### config.mk
export PLATFORM = asap7
export DESIGN_NAME = flex_enable_adapter
export DESIGN_NICKNAME = d
export VERILOG_FILES = /design/src/rtl/flex_enable_pkg.sv /design/src/rtl/flex_enable_chan.sv /design/src/rtl/flex_enable_adapter.sv
export SDC_FILE = /design/constraint.sdc
export NUM_CORES = 1
export LEC_CHECK = 0
export ABC_AREA = 1
export BUFFER_PORTS_ARGS = -buffer_cell BUFx2_ASAP7_75t_R
export CORE_MARGIN = 3
export CORE_UTILIZATION = 45
export CORNER = WC
export DETAILED_ROUTE_END_ITERATION = 10
export GPL_ROUTABILITY_DRIVEN = 1
export GPL_TIMING_DRIVEN = 0
export PLACE_DENSITY_LB_ADDON = 0.25
export SYNTH_ARGS = -nofsm -noshare
export SYNTH_HDL_FRONTEND = slang
export SYNTH_SLANG_ARGS = --single-unit
### constraint.sdc
# times in ps, capacitances in fF
create_clock -name clk -period 340 [get_ports clk]
set_clock_uncertainty 10 [all_clocks]
set_input_delay 68 -clock clk [delete_from_list [all_inputs] [get_ports clk]]
set_output_delay 68 -clock clk [all_outputs]
set_load 2 [all_outputs]
### src/rtl/flex_enable_pkg.sv
// flex_enable_pkg: shared types and helpers for the flex enable rate adapter.
//   mode_t  - SHRINK (one-cycle pulse per event) or STRETCH (fixed-width pulse per event)
//   edge_t  - qualifying edge of the synchronised enable
//   state_t - per-channel stretch FSM states
package flex_enable_pkg;

  typedef enum logic {SHRINK, STRETCH} mode_t;

  typedef enum logic [1:0] {RISE, FALL, BOTH} edge_t;

  typedef enum logic [1:0] {IDLE, ACTIVE, GAP} state_t;

  function automatic int max3(input int a, input int b, input int c);
    int m;
    m = (a > b) ? a : b;
    return (m > c) ? m : c;
  endfunction

endpackage

### src/rtl/flex_enable_chan.sv
// flex_enable_chan: one channel of the enable rate adapter.
// Synchronises enable_in, detects the selected edge and either emits a
// registered one-cycle pulse (SHRINK) or a STRETCH_LEN-cycle pulse per event
// with GAP_LEN low cycles between queued pulses (STRETCH).
// Ports:
//   clk        in  system clock
//   n_rst      in  asynchronous active-low reset
//   enable_in  in  raw enable (async or slow domain)
//   clear      in  synchronous clear of pending count and overflow flag
//   enable_out out adapted enable
//   overflow   out sticky: an event was dropped because the queue was full
module flex_enable_chan
  import flex_enable_pkg::*;
#(
  parameter int    SYNC_STAGES = 2,
  parameter mode_t MODE        = SHRINK,
  parameter edge_t EDGE        = RISE,
  parameter int    STRETCH_LEN = 4,
  parameter int    GAP_LEN     = 1,
  parameter int    MAX_PEND    = 3
) (
  input  logic clk,
  input  logic n_rst,
  input  logic enable_in,
  input  logic clear,
  output logic enable_out,
  output logic overflow
);

  localparam int PW = $clog2(MAX_PEND + 1);
  localparam int CW = $clog2(max3(STRETCH_LEN, GAP_LEN, 1) + 1);
  localparam logic [CW-1:0] LEN_M1 = CW'(STRETCH_LEN - 1);
  localparam logic [CW-1:0] GAP_M1 = CW'((GAP_LEN > 0) ? GAP_LEN - 1 : 0);

  logic                 s, s_d, raw_evt, evt, pulse_q;
  logic [SYNC_STAGES:0] vld;

  if (SYNC_STAGES > 0) begin : g_sync
    logic [SYNC_STAGES-1:0] chain;
    always_ff @(posedge clk or negedge n_rst) begin
      if (!n_rst) begin
        chain <= '0;
      end else begin
        chain[0] <= enable_in;
        for (int i = 1; i < SYNC_STAGES; i++) chain[i] <= chain[i-1];
      end
    end
    assign s = chain[SYNC_STAGES-1];
  end else begin : g_nosync
    assign s = enable_in;
  end

  // vld tracks which pipeline stages hold real post-reset samples; an edge is
  // only trusted once s_d is valid, so a level already high at reset release
  // fills the chain without looking like a rising edge.
  // NOTE: sequential state uses non-blocking (<=) so every flop samples the
  // pre-edge value of its neighbours, independent of statement order.
  always_ff @(posedge clk or negedge n_rst) begin
    if (!n_rst) begin
      s_d     <= 1'b0;
      vld     <= '0;
      pulse_q <= 1'b0;
    end else begin
      s_d     <= s;
      vld[0]  <= 1'b1;
      for (int i = 1; i <= SYNC_STAGES; i++) vld[i] <= vld[i-1];
      pulse_q <= evt;
    end
  end

  always_comb begin
    case (EDGE)
      RISE:    raw_evt = s & ~s_d;
      FALL:    raw_evt = ~s & s_d;
      default: raw_evt = s ^ s_d;
    endcase
  end

  assign evt = raw_evt & vld[SYNC_STAGES];

  // ---------------- stretch FSM ----------------
  state_t        state, state_n;
  logic [CW-1:0] cnt, cnt_n;
  logic [PW-1:0] pending, pending_n, pend_base;
  logic          ovf_q, ovf_n, decide, busy;

  assign busy = (state != IDLE);

  always_ff @(posedge clk or negedge n_rst) begin
    if (!n_rst) begin
      state   <= IDLE;
      cnt     <= '0;
      pending <= '0;
      ovf_q   <= 1'b0;
    end else begin
      state   <= state_n;
      cnt     <= cnt_n;
      pending <= pending_n;
      ovf_q   <= ovf_n;
    end
  end

  // NOTE: every output of this block is given a default first, so no path
  // through the case/if tree can leave one unassigned and infer a latch.
  always_comb begin
    state_n   = state;
    cnt_n     = cnt;
    decide    = 1'b0;
    pend_base = clear ? '0 : pending;
    pending_n = pend_base;
    ovf_n     = clear ? 1'b0 : ovf_q;

    case (state)
      IDLE: begin
        if (evt) begin
          state_n = ACTIVE;
          cnt_n   = LEN_M1;
        end
      end
      ACTIVE: begin
        if (cnt == '0) begin
          if (GAP_LEN > 0) begin
            state_n = GAP;
            cnt_n   = GAP_M1;
          end else begin
            decide = 1'b1;
          end
        end else begin
          cnt_n = cnt - CW'(1);
        end
      end
      GAP: begin
        if (cnt == '0) decide = 1'b1;
        else           cnt_n  = cnt - CW'(1);
      end
      default: state_n = IDLE;
    endcase

    // Next-pulse decision: a queued event, or one arriving this very cycle,
    // launches the next pulse with no idle cycle in between.
    if (decide) begin
      if (pend_base != '0 || evt) begin
        state_n = ACTIVE;
        cnt_n   = LEN_M1;
      end else begin
        state_n = IDLE;
      end
      if (pend_base != '0) pending_n = pend_base - PW'(1);
    end

    // An event while busy is queued; on a dequeue cycle it simply takes the
    // slot being consumed (or launches the pulse directly if nothing queued).
    if (busy && evt) begin
      if (decide) begin
        pending_n = pend_base;
      end else if (pend_base == PW'(MAX_PEND)) begin
        ovf_n = 1'b1;
      end else begin
        pending_n = pend_base + PW'(1);
      end
    end
  end

  assign enable_out = (MODE == STRETCH) ? (state == ACTIVE) : pulse_q;
  assign overflow   = (MODE == STRETCH) ? ovf_q : 1'b0;

endmodule

### src/rtl/flex_enable_adapter.sv
// flex_enable_adapter: NUM_CH independent enable rate adapters sharing clear.
// Ports:
//   clk        in  system clock
//   n_rst      in  asynchronous active-low reset
//   enable_in  in  [NUM_CH] raw enables, one bit per channel
//   clear      in  synchronous clear of every channel's pending count and overflow
//   enable_out out [NUM_CH] adapted enables
//   overflow   out [NUM_CH] sticky dropped-event flags
module flex_enable_adapter
  import flex_enable_pkg::*;
#(
  parameter int    NUM_CH      = 4,
  parameter int    SYNC_STAGES = 2,
  parameter mode_t MODE        = SHRINK,
  parameter edge_t EDGE        = RISE,
  parameter int    STRETCH_LEN = 4,
  parameter int    GAP_LEN     = 1,
  parameter int    MAX_PEND    = 3
) (
  input  logic              clk,
  input  logic              n_rst,
  input  logic [NUM_CH-1:0] enable_in,
  input  logic              clear,
  output logic [NUM_CH-1:0] enable_out,
  output logic [NUM_CH-1:0] overflow
);

  for (genvar i = 0; i < NUM_CH; i++) begin : g_ch
    flex_enable_chan #(
      .SYNC_STAGES (SYNC_STAGES),
      .MODE        (MODE),
      .EDGE        (EDGE),
      .STRETCH_LEN (STRETCH_LEN),
      .GAP_LEN     (GAP_LEN),
      .MAX_PEND    (MAX_PEND)
    ) u_chan (
      .clk        (clk),
      .n_rst      (n_rst),
      .enable_in  (enable_in[i]),
      .clear      (clear),
      .enable_out (enable_out[i]),
      .overflow   (overflow[i])
    );
  end

endmodule
### asap7_excerpts/config.mk
# Excerpt of asap7/config.mk
# The design's config.mk overrides what is set with ?=.
export DONT_USE_CELLS          = *x1p*_ASAP7* *xp*_ASAP7*
export DONT_USE_CELLS          += SDF* ICG*
export IO_PLACER_H             ?= M4
export IO_PLACER_V             ?= M5
export MIN_ROUTING_LAYER       ?= M2
export MIN_CLK_ROUTING_LAYER   ?= M4
export MAX_ROUTING_LAYER       ?= M7
### asap7_excerpts/tech.lef
# Excerpt of asap7/lef/asap7_tech_1x_201209.lef
LAYER M1
  TYPE ROUTING ;
  DIRECTION VERTICAL ;
  PITCH 0.036 ;
  WIDTH 0.018 ;
END M1
LAYER M2
  TYPE ROUTING ;
  DIRECTION HORIZONTAL ;
  WIDTH 0.018 ;
  PITCH 0.045 0.036 ;
END M2
LAYER M3
  TYPE ROUTING ;
  DIRECTION VERTICAL ;
  PITCH 0.036 ;
  WIDTH 0.018 ;
END M3
LAYER M4
  TYPE ROUTING ;
  DIRECTION HORIZONTAL ;
  PITCH 0.048 ;
  WIDTH 0.024 ;
END M4
LAYER M5
  TYPE ROUTING ;
  DIRECTION VERTICAL ;
  PITCH 0.048 ;
  WIDTH 0.024 ;
END M5
LAYER M6
  TYPE ROUTING ;
  DIRECTION HORIZONTAL ;
  PITCH 0.064 ;
  WIDTH 0.032 ;
END M6
LAYER M7
  TYPE ROUTING ;
  DIRECTION VERTICAL ;
  PITCH 0.064 ;
  WIDTH 0.032 ;
  TYPE ROUTING ;
  DIRECTION VERTICAL ;
END M7
# Excerpt of asap7/lef/asap7sc7p5t_28_R_1x_220121a.lef
SITE asap7sc7p5t
  CLASS CORE ;
  SIZE 0.054 BY 0.270 ;
END asap7sc7p5t
### asap7_excerpts/setRC.tcl
# Excerpt of asap7/setRC.tcl
# Resistance in kohm and capacitance in fF, per um of wire. Final timing uses extracted values instead.
set_layer_rc -layer M2 -resistance 4.62311E-02 -capacitance 1.84542E-01
set_layer_rc -layer M3 -resistance 3.63251E-02 -capacitance 1.53955E-01
set_layer_rc -layer M4 -resistance 2.03083E-02 -capacitance 1.89434E-01
set_layer_rc -layer M5 -resistance 1.93005E-02 -capacitance 1.71593E-01
set_layer_rc -layer M6 -resistance 1.18619E-02 -capacitance 1.76146E-01
set_layer_rc -layer M7 -resistance 1.25311E-02 -capacitance 1.47030E-01
set_wire_rc -signal -resistance 3.23151E-02 -capacitance 1.73323E-01
set_wire_rc -clock -resistance 5.13971E-02 -capacitance 1.44549E-01
### asap7_excerpts/cells.lib
/* Excerpt of the cell library that the flow read, with its values unchanged. Cells: for some kinds
   of gate, the type with the most total area after synthesis of run 1. Some cells of the worst
   setup path after synthesis of run 1 are included. Some of that path's arcs have their delay
   table, in full. Units and nominal conditions, the same in each file, are given once. Everything
   else is left out. */
/* asap7/lib/NLDM/asap7sc7p5t_INVBUF_RVT_SS_nldm_220122.lib.gz */
library (asap7sc7p5t_INVBUF_RVT_SS_nldm_211120) {
  delay_model : table_lookup;
  capacitive_load_unit (1,ff);
  leakage_power_unit : "1pW";
  time_unit : "1ps";
  voltage_unit : "1V";
  nom_temperature : 100;
  nom_voltage : 0.63;
  operating_conditions (PVT_0P63V_100C) {
    process : 1;
    temperature : 100;
    voltage : 0.63;
  }
  lu_table_template (delay_template_7x7_x1) {
    variable_1 : input_net_transition;
    variable_2 : total_output_net_capacitance;
  }
  cell (BUFx2_ASAP7_75t_R) {
    area : 0.0729;
    leakage_power () {
      value : 1885.9;
    }
    pin (Y) {
      direction : output;
      function : "A";
      timing () {
        related_pin : "A";
        timing_sense : positive_unate;
        timing_type : combinational;
        cell_rise (delay_template_7x7_x1) {
          index_1 ("5, 10, 20, 40, 80, 160, 320");
          index_2 ("1.44, 2.88, 5.76, 11.52, 23.04, 46.08, 92.16");
          values ( \
            "24.4071, 29.7048, 39.3654, 58.0474, 95.0163, 168.819, 316.285", \
            "26.3042, 31.6256, 41.1868, 59.9505, 96.839, 170.67, 318.201", \
            "29.897, 35.1704, 44.8399, 63.53, 100.531, 174.337, 321.807", \
            "36.702, 41.9959, 51.6744, 70.2806, 107.291, 181.112, 328.579", \
            "46.8935, 52.3365, 62.1418, 80.8792, 117.768, 191.583, 339.081", \
            "60.9308, 66.7068, 76.5867, 95.437, 132.318, 205.994, 353.48", \
            "79.8397, 86.3696, 96.8407, 115.442, 152.355, 226.391, 373.977" \
          );
        }
      }
    }
    pin (A) {
      direction : input;
      capacitance : 0.5065;
      rise_capacitance : 0.5065;
      fall_capacitance : 0.506375;
    }
  }
  cell (INVx1_ASAP7_75t_R) {
    area : 0.04374;
    leakage_power () {
      value : 707.158;
    }
    pin (Y) {
      direction : output;
      function : "!A";
    }
    pin (A) {
      direction : input;
      capacitance : 0.578766;
      rise_capacitance : 0.578766;
      fall_capacitance : 0.578112;
    }
  }
}
/* asap7/lib/NLDM/asap7sc7p5t_SEQ_RVT_SS_nldm_220123.lib */
library (asap7sc7p5t_SEQ_RVT_SS_nldm_220123) {
  lu_table_template (delay_template_7x7) {
    variable_1 : input_net_transition;
    variable_2 : total_output_net_capacitance;
  }
  cell (DFFASRHQNx1_ASAP7_75t_R) {
    area : 0.37908;
    leakage_power () {
      value : 4004.39;
    }
    pin (QN) {
      direction : output;
      function : "IQN";
      timing () {
        related_pin : "CLK";
        timing_sense : non_unate;
        timing_type : rising_edge;
        cell_fall (delay_template_7x7) {
          index_1 ("5, 10, 20, 40, 80, 160, 320");
          index_2 ("0.72, 1.44, 2.88, 5.76, 11.52, 23.04, 46.08");
          values ( \
            "80.3453, 89.6984, 103.894, 124.444, 157.11, 215.258, 327.35", \
            "82.1774, 91.5516, 105.75, 126.286, 158.988, 217.08, 329.112", \
            "85.879, 95.2297, 109.433, 129.978, 162.66, 220.817, 332.963", \
            "92.7843, 102.134, 116.347, 136.878, 169.595, 227.733, 339.94", \
            "103.8, 113.186, 127.4, 147.952, 180.674, 238.76, 350.848", \
            "119.48, 128.851, 143.06, 163.615, 196.357, 254.443, 366.515", \
            "141.763, 151.05, 165.217, 185.76, 218.484, 276.574, 388.898" \
          );
        }
      }
    }
    pin (CLK) {
      direction : input;
      capacitance : 0.433982;
      rise_capacitance : 0.433982;
      fall_capacitance : 0.433396;
    }
    pin (D) {
      direction : input;
      capacitance : 0.527811;
      rise_capacitance : 0.527811;
      fall_capacitance : 0.521693;
    }
    pin (RESETN) {
      direction : input;
      capacitance : 0.704025;
      rise_capacitance : 0.704025;
      fall_capacitance : 0.701066;
    }
    pin (SETN) {
      direction : input;
      capacitance : 1.02641;
      rise_capacitance : 1.02641;
      fall_capacitance : 1.0259;
    }
    ff (IQN,IQNN) {
      clear : "!SETN";
      clocked_on : "CLK";
      next_state : "!D";
      preset : "!RESETN";
    }
  }
}
/* asap7/lib/NLDM/asap7sc7p5t_SIMPLE_RVT_SS_nldm_211120.lib.gz */
library (asap7sc7p5t_SIMPLE_RVT_SS_nldm_211120) {
  cell (NOR3x2_ASAP7_75t_R) {
    area : 0.2916;
    leakage_power () {
      value : 3420.83;
    }
    pin (Y) {
      direction : output;
      function : "(!A * !B * !C)";
    }
    pin (A) {
      direction : input;
      capacitance : 2.50344;
      rise_capacitance : 2.50344;
      fall_capacitance : 2.49566;
    }
    pin (B) {
      direction : input;
      capacitance : 2.43679;
      rise_capacitance : 2.37101;
      fall_capacitance : 2.43679;
    }
    pin (C) {
      direction : input;
      capacitance : 2.24021;
      rise_capacitance : 2.15452;
      fall_capacitance : 2.24021;
    }
  }
  cell (TIEHIx1_ASAP7_75t_R) {
    area : 0.04374;
    leakage_power () {
      value : 1.12852;
    }
    pin (H) {
      direction : output;
      function : "1";
    }
  }
}
# [After elaboration in Yosys (flattened, before gate mapping)]
# Cells that the tools add are included.
[word_totals] ff_bits=28 out_inout_bits=8
[op_classes] bitwise=12
[op_table] cell="$and 1x1->1" count=8
[op_table] cell="$not 1->1" count=4

# [Depth between registers and ports, before layout]
# Gate-level depths: netlist of run 1.
[depth] depth_word=3 depth_mapped=2 depth_no_buf=2

# [Hierarchy]
# A second synthesis of run 1 with hierarchy kept.
[unflattened] cells_unflattened=68 hier_area_um2=13.530
[by_module_without_submodules] module="flex_enable_chan" n_inst=4 cells_per_inst=17 area_each_um2=3.383 seq_area_each_um2=2.654

# [Worst setup path before layout of run 1]
# No wires, ideal clock.
[synth_timing] path_kind="register to output" startpoint="reg g_ch[0].u_chan.pulse_q" endpoint="out enable_out[0]" t_arrival_ps=124.8 setup_slack_ps=137.2 stages_incl_launch_ff=3 cell_sequence="DFFASRHQNx1 > INVx1 > BUFx2"
[synth_rtl] item="start, declared" line="flex_enable_chan.sv:35" text="logic s, s_d, raw_evt, evt, pulse_q;"
[synth_rtl] item="start signal, assigned" line="flex_enable_chan.sv:67" text="pulse_q <= evt;"
[synth_rtl] item="end, declared" line="flex_enable_adapter.sv:24" text="output logic [NUM_CH-1:0] enable_out,"
# No word-level cell between the ends.

# [Worst setup path after layout of run 1]
[layout_timing] startpoint="reg g_ch[2].u_chan.pulse_q" endpoint="out enable_out[2]"
[layout_rtl] item="start, declared" line="flex_enable_chan.sv:35"
[layout_rtl] item="start signal, assigned" line="flex_enable_chan.sv:67"
# No word-level cell between the ends.

# [The excerpt's cells in the synthesized netlist of run 1]
[synth_cells_by_type] cell="DFFASRHQNx1" count=19 total_area_um2=7.203
[synth_cells_by_type] cell="NOR3x2" count=4 total_area_um2=1.166
[synth_cells_by_type] cell="INVx1" count=18 total_area_um2=0.787
[synth_cells_by_type] cell="BUFx2" count=8 total_area_um2=0.583
[synth_cells_by_type] cell="TIEHIx1" count=1 total_area_um2=0.044
[synth_cells_by_type] cell="types not in the excerpt (2)" count=2 total_area_um2=0.306
[synth_cells_by_type] cell="total" count=52 total_area_um2=10.089

# [Worst setup path after synthesis of run 1, arc by arc]
# No wires, ideal clock.
[synth_path_start] path_kind="register to output" launch_clock_arrival_ps=0.0
[synth_arcs] cell="DFFASRHQNx1" arc="CLK->QN" edges="rise->fall" input_slew_ps=0.0 fanout=1 load_fF=0.58 arc_delay_ps=76.7
[synth_arcs] cell="INVx1" arc="A->Y" edges="fall->rise" input_slew_ps=33.1 fanout=1 load_fF=0.51 arc_delay_ps=16.7
[synth_arcs] cell="BUFx2" arc="A->Y" edges="rise->rise" input_slew_ps=18.6 fanout=1 load_fF=2.00 arc_delay_ps=31.5
[synth_capture] t_arrival_ps=124.8 required_time_ps=262.0 setup_slack_ps=137.2

==> metrics.txt, run 1 <==
# TYPE chip_impl_metric gauge
chip_impl_metric{name="antenna-diode-count",unit=""} 0
chip_impl_metric{name="layout.cell_area.non_filler",unit="um^2"} 13.3
chip_impl_metric{name="cts_setup_buffers",unit=""} 0
chip_impl_metric{name="synthesis.area_per_instance",unit="um^2"} 0.194
chip_impl_metric{name="m2_usage",unit=""} 0.0245
chip_impl_metric{name="clk-insertion-delay-late",unit="ps"} 66
chip_impl_metric{name="worst-endpoint-arrival",unit="ps"} 232
chip_impl_metric{name="slew_violations",unit=""} 0
chip_impl_metric{name="clkSlewWorstSetupHoldPaths",unit="ps"} 47
chip_impl_info{name="timing.critical_path.from",value="g_ch[2].u_chan.enable_out$_DFF_PN0_"} 1
chip_impl_metric{name="leakagePower",unit="nW"} 106
chip_impl_info{name="r2r_end",value="g_ch[0].u_chan.enable_out$_DFF_PN0_"} 1
chip_impl_metric{name="detailroute.via_count",unit=""} 466
chip_impl_metric{name="cts_hold_buffers",unit=""} 5
chip_impl_metric{name="drt_iter0_markers",unit=""} 32
chip_impl_metric{name="post_dp_cell_area",unit="um^2"} 12.6
chip_impl_metric{name="grt_start_max_net_pins",unit=""} 20
chip_impl_metric{name="cp.depth",unit=""} 3
chip_impl_metric{name="post-route-drc-count",unit=""} 0
chip_impl_info{name="layout_common_cells",value="BUFx2_ASAP7_75t_R, TIEHIx1_ASAP7_75t_R, DFFASRHQNx1_ASAP7_75t_R, INVx1_ASAP7_75t_R"} 1
chip_impl_metric{name="cts_buf_count",unit=""} 3
chip_impl_metric{name="r2r_cells",unit=""} 2
chip_impl_metric{name="drv_cap",unit=""} 0
chip_impl_metric{name="full_die_area",unit="um^2"} 115
chip_impl_info{name="cpLargestDelayFamily",value="flip-flops"} 1
chip_impl_metric{name="cts.sink_count",unit=""} 19
chip_impl_metric{name="post_synth_instance_area",unit="um^2"} 10.1
chip_impl_metric{name="final_min_period_over_clock_period",unit=""} 0.913
chip_impl_metric{name="m4_wirelength",unit="um"} 23
chip_impl_metric{name="setup_tns",unit="ps"} 0
chip_impl_info{name="critical_path.most_common_cell",value="BUFx2_ASAP7_75t_R"} 1
chip_impl_metric{name="synth_seq_area_share",unit=""} 0.714
chip_impl_metric{name="global_route.usage.m4",unit=""} 0.0184
chip_impl_metric{name="fin_crit",unit="ps"} 310
chip_impl_metric{name="drt_pass1_iterations",unit=""} 4
chip_impl_metric{name="cp_max_fo",unit=""} 1
chip_impl_metric{name="maxClockFrequency",unit="MHz"} 3220
chip_impl_info{name="critPathCaptureType",value="output port"} 1
chip_impl_metric{name="num-nets-final",unit=""} 100
chip_impl_metric{name="power.total",unit="W"} 0.0000762
chip_impl_metric{name="post_route_cells_drive_above_1_share",unit=""} 0.337
chip_impl_metric{name="syn-instance-count",unit=""} 52
chip_impl_metric{name="grt_pass1_vias",unit=""} 476
chip_impl_info{name="unrepaired_setup_endpoints_after_global_routing",value="false"} 1
chip_impl_metric{name="timing.max_slew.rel_slack",unit=""} 0.617
chip_impl_metric{name="gp_routability_congestion",unit=""} 0.448
chip_impl_info{name="run_status",value="complete, no violations"} 1
chip_impl_metric{name="cts_htree_levels",unit=""} 1
chip_impl_metric{name="wire_per_inst",unit="um"} 1.09
chip_impl_metric{name="ys.warnings.count",unit=""} 1
chip_impl_metric{name="hpwl",unit="um"} 111
chip_impl_metric{name="die_width",unit="um"} 10.7
chip_impl_metric{name="r2r_slack",unit="ps"} 126
chip_impl_metric{name="drt.antenna.violating_nets",unit=""} 0
chip_impl_metric{name="drt-vias-per-instance",unit=""} 3.76
chip_impl_metric{name="max-clock-path-buffers",unit=""} 2
chip_impl_metric{name="place.detailed.instances",unit=""} 115
chip_impl_metric{name="synth.ff_latch_count",unit=""} 19
chip_impl_metric{name="power.density_cell_area",unit="mW/mm^2"} 5730
chip_impl_metric{name="critical_path_required",unit="ps"} 262
chip_impl_metric{name="global_route.usage.m3",unit=""} 0.0293
chip_impl_metric{name="layout-area-overhead-vs-synth",unit="%"} 31.8
chip_impl_metric{name="maximum_vdd_drop",unit="mV"} 2.15
chip_impl_metric{name="grt_first_pass_wirelength",unit="um"} 218
chip_impl_metric{name="initial_utilization",unit=""} 0.497
chip_impl_info{name="worst-setup-path-type",value="flop to output port"} 1
chip_impl_metric{name="layoutNonFillerInstCount",unit=""} 124
chip_impl_metric{name="cts_repair_resizes",unit=""} 0
chip_impl_metric{name="core-area",unit="um^2"} 20.3
chip_impl_info{name="worst_setup_path_endpoint",value="enable_out[2]"} 1
chip_impl_metric{name="count_of_different_cell_masters_after_synthesis",unit=""} 7
chip_impl_metric{name="max_stage_delay",unit="ps"} 94
chip_impl_metric{name="tightestPinTransition",unit="ps"} 122
chip_impl_metric{name="boundaryPins",unit=""} 15
chip_impl_metric{name="row_count",unit=""} 16
chip_impl_info{name="grt_busiest_layer",value="M3"} 1
chip_impl_metric{name="final.fill_count",unit=""} 111
chip_impl_metric{name="wl_m2",unit="um"} 37
chip_impl_info{name="cp_cell_sequence",value="INVx1 -> BUFx2 -> BUFx2"} 1
chip_impl_metric{name="setup_viol",unit=""} 0
chip_impl_metric{name="critical_path_buf_inv_count",unit=""} 3
chip_impl_info{name="regToRegStartpoint",value="g_ch[0].u_chan.vld[2]$_DFF_PN0_"} 1
chip_impl_metric{name="port_buffers",unit=""} 9
chip_impl_metric{name="wl",unit="um"} 135
chip_impl_metric{name="globalRouteOverflowTotal",unit=""} 0
chip_impl_metric{name="hold_violations",unit=""} 0
chip_impl_info{name="critical_path.startpoint_type",value="flop"} 1
chip_impl_info{name="cts_root_buf",value="BUFx2_ASAP7_75t_R"} 1
chip_impl_metric{name="wl_m3",unit="um"} 69
chip_impl_info{name="layout.cells.most_common",value="BUFx2_ASAP7_75t_R"} 1
chip_impl_info{name="cts_tree",value="built"} 1
chip_impl_info{name="cpMaxStageDelayCell",value="DFFASRHQNx1_ASAP7_75t_R"} 1
chip_impl_metric{name="die_ht",unit="um"} 10.7
chip_impl_info{name="min_path_type",value="input port to flop"} 1
chip_impl_metric{name="grt_usage",unit=""} 0.0165
chip_impl_metric{name="timing.hold.ws",unit="ps"} 10.3
-- synthesized netlist by cell type --
library cell / number / share of area
BUFx2_ASAP7_75t_R: 8 / 0.058
TIEHIx1_ASAP7_75t_R: 1 / 0.0043
BUFx12f_ASAP7_75t_R: 1 / 0.026
INVx1_ASAP7_75t_R: 18 / 0.078
DFFASRHQNx1_ASAP7_75t_R: 19 / 0.71
TIELOx1_ASAP7_75t_R: 1 / 0.0043
NOR3x2_ASAP7_75t_R: 4 / 0.12
-- metal layers --
layer | part of all wire | vias to the layer above
M7 | 0 | -
M6 | 0 | 0
M5 | 0.030 | 0
M4 | 0.17 | 9
M3 | 0.51 | 19
M2 | 0.27 | 256
M1 | - | 182
-- worst reg2reg max path, stage delays in order, from the launching register on --
cell and delay [ps]:
DFFASRHQNx1_ASAP7_75t_R 113, BUFx12f_ASAP7_75t_R 42, NOR3x2_ASAP7_75t_R 20
-- cells by family (layout without fill, tap and decap cells) --
group,after synthesis,count (layout),share of synthesized area
buffers and inverters,27,45,0.162
DFF,19,19,0.714
and+or+nand+nor,4,4,0.116
other,2,24,0.00867
-- worst min path at each step --
stage                                                     endpoint                                startpoint  cells after the start
after floorplan                g_ch[0].u_chan.enable_out$_DFF_PN0_                                     n_rst                      0
after global placement    g_ch[1].u_chan.g_sync.chain[1]$_DFF_PN0_  g_ch[1].u_chan.g_sync.chain[0]$_DFF_PN0_                      1
after detailed placement  g_ch[1].u_chan.g_sync.chain[1]$_DFF_PN0_  g_ch[1].u_chan.g_sync.chain[0]$_DFF_PN0_                      1
after CTS                 g_ch[1].u_chan.g_sync.chain[0]$_DFF_PN0_                              enable_in[1]                      2
after global routing      g_ch[2].u_chan.g_sync.chain[0]$_DFF_PN0_                              enable_in[2]                      2
final                     g_ch[1].u_chan.g_sync.chain[0]$_DFF_PN0_                              enable_in[1]                      2
-- final cells by class --
cell class	count	area [um^2]	share of cell area
tap	32	0.933	0.0702
sequential	19	7.20	0.542
multi-input combinational	4	1.17	0.0877
buffer	9	0.846	0.0636
timing repair buffer	14	1.02	0.0768
tie	24	1.05	0.0789
inverter	18	0.787	0.0592
clock buffer	4	0.292	0.0219
-- power breakdown --
group,leakage [nW],switching [W],internal (W)
Combinational,56.7,0.00000539,0.00000382
Clock,3.77,0.0000147,0.00000932
Sequential,45.4,0.00000140,0.0000414
-- per-stage QoR --
step,utilization,worst slack [ps]
floorplan,-,137
detailed placement,0.623,110
global placement,0.623,111
finish,0.655,29.6
CTS,0.655,25.6
global route,0.655,19.2
-- registers in the layout, summed over array words and instances, names as in the netlist --
name,count
g_ch.u_chan.g_sync.chain,8
g_ch.u_chan.enable_out,4
g_ch.u_chan.s_d,4
g_ch.u_chan.vld,3
No activity file was read; power rests on OpenSTA's default activity.
==> run 2: changes to the inputs <==
--- a/config.mk
+++ b/config.mk
@@ -5,7 +5,6 @@
 export SDC_FILE = /design/constraint.sdc
 export NUM_CORES = 1
 export LEC_CHECK = 0
-export ABC_AREA = 1
 export BUFFER_PORTS_ARGS = -buffer_cell BUFx2_ASAP7_75t_R
 export CORE_MARGIN = 3
 export CORE_UTILIZATION = 45
==> metrics.txt, run 2 <==
# TYPE chip_impl_metric gauge
chip_impl_metric{name="power.density_cell_area",unit="mW/mm^2"} 6010
chip_impl_info{name="critical_path.most_common_cell",value="BUFx2_ASAP7_75t_R"} 1
chip_impl_metric{name="hpwl",unit="um"} 101
chip_impl_metric{name="hold_violations",unit=""} 0
chip_impl_info{name="layout.cells.most_common",value="BUFx2_ASAP7_75t_R"} 1
chip_impl_metric{name="wire_per_inst",unit="um"} 1.03
chip_impl_metric{name="grt_usage",unit=""} 0.0151
chip_impl_metric{name="globalRouteOverflowTotal",unit=""} 0
chip_impl_metric{name="synth.ff_latch_count",unit=""} 19
chip_impl_metric{name="layout-area-overhead-vs-synth",unit="%"} 34.5
chip_impl_metric{name="tightestPinTransition",unit="ps"} 122
chip_impl_info{name="worst-setup-path-type",value="flop to output port"} 1
chip_impl_metric{name="place.detailed.instances",unit=""} 109
chip_impl_info{name="critical_path.startpoint_type",value="flop"} 1
chip_impl_metric{name="final.fill_count",unit=""} 93
chip_impl_metric{name="gp_routability_congestion",unit=""} 0.452
chip_impl_metric{name="full_die_area",unit="um^2"} 110
chip_impl_metric{name="drt_pass1_iterations",unit=""} 2
chip_impl_metric{name="cp.depth",unit=""} 3
chip_impl_metric{name="cts_setup_buffers",unit=""} 0
chip_impl_info{name="synthFlopType",value="DFFASRHQNx1_ASAP7_75t_R"} 1
chip_impl_info{name="cts_root_buf",value="BUFx2_ASAP7_75t_R"} 1
chip_impl_metric{name="grt_start_max_net_pins",unit=""} 20
chip_impl_metric{name="r2r_cells",unit=""} 2
chip_impl_metric{name="clkSlewWorstSetupHoldPaths",unit="ps"} 46
chip_impl_metric{name="post-route-drc-count",unit=""} 0
chip_impl_info{name="run_status",value="complete, no violations"} 1
chip_impl_metric{name="grt_pass1_vias",unit=""} 413
chip_impl_metric{name="post_synth_instance_area",unit="um^2"} 9.13
chip_impl_metric{name="wl",unit="um"} 121
chip_impl_metric{name="ys_async_sr_fraction",unit=""} 1.00
chip_impl_info{name="critPathCaptureType",value="output port"} 1
chip_impl_metric{name="critical_path_buf_inv_count",unit=""} 3
chip_impl_metric{name="ys.warnings.count",unit=""} 1
chip_impl_metric{name="die_ht",unit="um"} 10.5
chip_impl_metric{name="final_min_period_over_clock_period",unit=""} 0.909
chip_impl_metric{name="port_buffers",unit=""} 9
chip_impl_metric{name="cts.sink_count",unit=""} 19
chip_impl_metric{name="cts_buf_count",unit=""} 3
chip_impl_metric{name="post_route_cells_drive_above_1_share",unit=""} 0.398
chip_impl_metric{name="detailroute.via_count",unit=""} 432
chip_impl_info{name="layout_common_cells",value="BUFx2_ASAP7_75t_R, TIEHIx1_ASAP7_75t_R, DFFASRHQNx1_ASAP7_75t_R, INVx1_ASAP7_75t_R"} 1
chip_impl_metric{name="initial_utilization",unit=""} 0.509
chip_impl_metric{name="setup_tns",unit="ps"} 0
chip_impl_metric{name="syn-instance-count",unit=""} 48
chip_impl_info{name="unrepaired_setup_endpoints_after_global_routing",value="false"} 1
chip_impl_metric{name="synthesis.area_per_instance",unit="um^2"} 0.190
chip_impl_info{name="yosys-top-cells-area",value="DFFASRHQNx1_ASAP7_75t_R, BUFx2_ASAP7_75t_R, INVx1_ASAP7_75t_R, AND3x2_ASAP7_75t_R, INVx4_ASAP7_75t_R"} 1
chip_impl_metric{name="max-clock-path-buffers",unit=""} 2
chip_impl_metric{name="fin_crit",unit="ps"} 309
chip_impl_metric{name="clk-insertion-delay-late",unit="ps"} 65
chip_impl_info{name="synthDominantAreaCellType",value="DFFASRHQNx1_ASAP7_75t_R"} 1
chip_impl_info{name="post-synth-top-count-cell",value="DFFASRHQNx1_ASAP7_75t_R"} 1
chip_impl_metric{name="cts_htree_levels",unit=""} 1
chip_impl_metric{name="count_of_different_cell_masters_after_synthesis",unit=""} 8
chip_impl_info{name="post_synth_most_frequent_cells",value="DFFASRHQNx1_ASAP7_75t_R, INVx1_ASAP7_75t_R, BUFx2_ASAP7_75t_R, AND3x2_ASAP7_75t_R, INVx4_ASAP7_75t_R"} 1
chip_impl_info{name="cpMaxStageDelayCell",value="DFFASRHQNx1_ASAP7_75t_R"} 1
chip_impl_info{name="min_path_type",value="input port to flop"} 1
chip_impl_metric{name="boundaryPins",unit=""} 15
chip_impl_info{name="cpLargestDelayFamily",value="flip-flops"} 1
chip_impl_metric{name="synth_seq_area_share",unit=""} 0.789
chip_impl_metric{name="leakagePower",unit="nW"} 99.9
chip_impl_metric{name="drv_cap",unit=""} 0
chip_impl_metric{name="maxClockFrequency",unit="MHz"} 3240
chip_impl_metric{name="maximum_vdd_drop",unit="mV"} 1.94
chip_impl_metric{name="number_of_flip_flops_in_the_largest_register",unit=""} 8
chip_impl_metric{name="drt.antenna.violating_nets",unit=""} 0
chip_impl_info{name="cts_tree",value="built"} 1
chip_impl_metric{name="critical_path_required",unit="ps"} 262
chip_impl_metric{name="max_stage_delay",unit="ps"} 93
chip_impl_metric{name="timing.max_slew.rel_slack",unit=""} 0.618
chip_impl_info{name="top_register",value="g_ch.u_chan.g_sync.chain"} 1
chip_impl_metric{name="synthDominantCellAreaShare",unit=""} 0.789
chip_impl_metric{name="antenna-diode-count",unit=""} 0
chip_impl_metric{name="drt_iter0_markers",unit=""} 6
chip_impl_metric{name="row_count",unit=""} 15
chip_impl_metric{name="die_width",unit="um"} 10.5
chip_impl_metric{name="grt_first_pass_wirelength",unit="um"} 194
chip_impl_metric{name="fin_util",unit=""} 0.685
chip_impl_metric{name="worst-endpoint-arrival",unit="ps"} 231
chip_impl_info{name="cp_cell_sequence",value="INVx1 -> BUFx2 -> BUFx2"} 1
chip_impl_metric{name="core-area",unit="um^2"} 17.9
chip_impl_metric{name="num-nets-final",unit=""} 96
chip_impl_metric{name="layoutNonFillerInstCount",unit=""} 118
chip_impl_metric{name="hold_depth",unit=""} 2
chip_impl_metric{name="setup_viol",unit=""} 0
chip_impl_metric{name="drt-vias-per-instance",unit=""} 3.66
chip_impl_metric{name="slew_violations",unit=""} 0
chip_impl_metric{name="cp_max_fo",unit=""} 1
## run 2: cell type report
type / count / area (um^2) / area share
plain buffers: 8 / 0.583 / 0.0475
clock buffers: 4 / 0.292 / 0.0238
well taps: 30 / 0.875 / 0.0713
tie cells: 24 / 1.05 / 0.0855
repair buffers: 14 / 1.02 / 0.0831
inverters: 15 / 0.846 / 0.0689
flip-flops and latches: 19 / 7.20 / 0.587
multi-input cells: 4 / 0.408 / 0.0333
## run 2: worst register-to-register path, delay by kind of cell, from the launching register on
family	cells	stage delay (ps)
buf+inv	1	25
flops	1	101
simple gates	1	43
## run 2: per-stage QoR
stage	setup slack [ps]	area (um^2)	hold slack (ps)	total power, W
global route	17.7	12.3	7.34	0.0000765
CTS	27.0	12.3	9.90	0.0000743
global placement	111	11.6	57.4	0.0000505
floorplan	137	10.1	29.8	0.0000482
finish	31.0	12.3	11.6	0.0000737
detailed placement	110	11.6	58.5	0.0000507
## run 2: logic make-up after synthesis
family	share of synthesized area
buf+inv	0.157
simple gates	0.0447
other cells	0.00958
flops	0.789
## run 2: metal layers
layer / wire length, um / up-vias / track usage
M7: 0 / - / 0
M6: 0 / 0 / 0
M5: 6 / 0 / 0.00768
M4: 25 / 7 / 0.0210
M3: 53 / 18 / 0.0251
M2: 36 / 229 / 0.0222
M1: - / 178 / -
## run 2: worst paths after layout
check	start	to	slack, ps
max in group asynchronous	n_rst	g_ch[0].u_chan.enable_out$_DFF_PN0_	262
min in group asynchronous	n_rst	g_ch[0].u_chan.g_sync.chain[0]$_DFF_PN0_	22
min reg2reg	g_ch[2].u_chan.vld[1]$_DFF_PN0_	g_ch[0].u_chan.vld[2]$_DFF_PN0_	51
min	enable_in[1]	g_ch[1].u_chan.g_sync.chain[0]$_DFF_PN0_	12
max reg2reg	g_ch[0].u_chan.vld[2]$_DFF_PN0_	g_ch[0].u_chan.enable_out$_DFF_PN0_	134
max	g_ch[3].u_chan.enable_out$_DFF_PN0_	enable_out[3]	31
## run 2: timing repair
action,CTS,global route
hold endpoints to repair,23,0
gates resized for setup,0,0
hold buffers,5,0
setup endpoints to repair,0,0
## run 2: power breakdown
group          internal [W]  switching (W)
Clock            0.00000932      0.0000141
Combinational    0.00000321     0.00000446
Sequential        0.0000414     0.00000109
Total             0.0000540      0.0000197
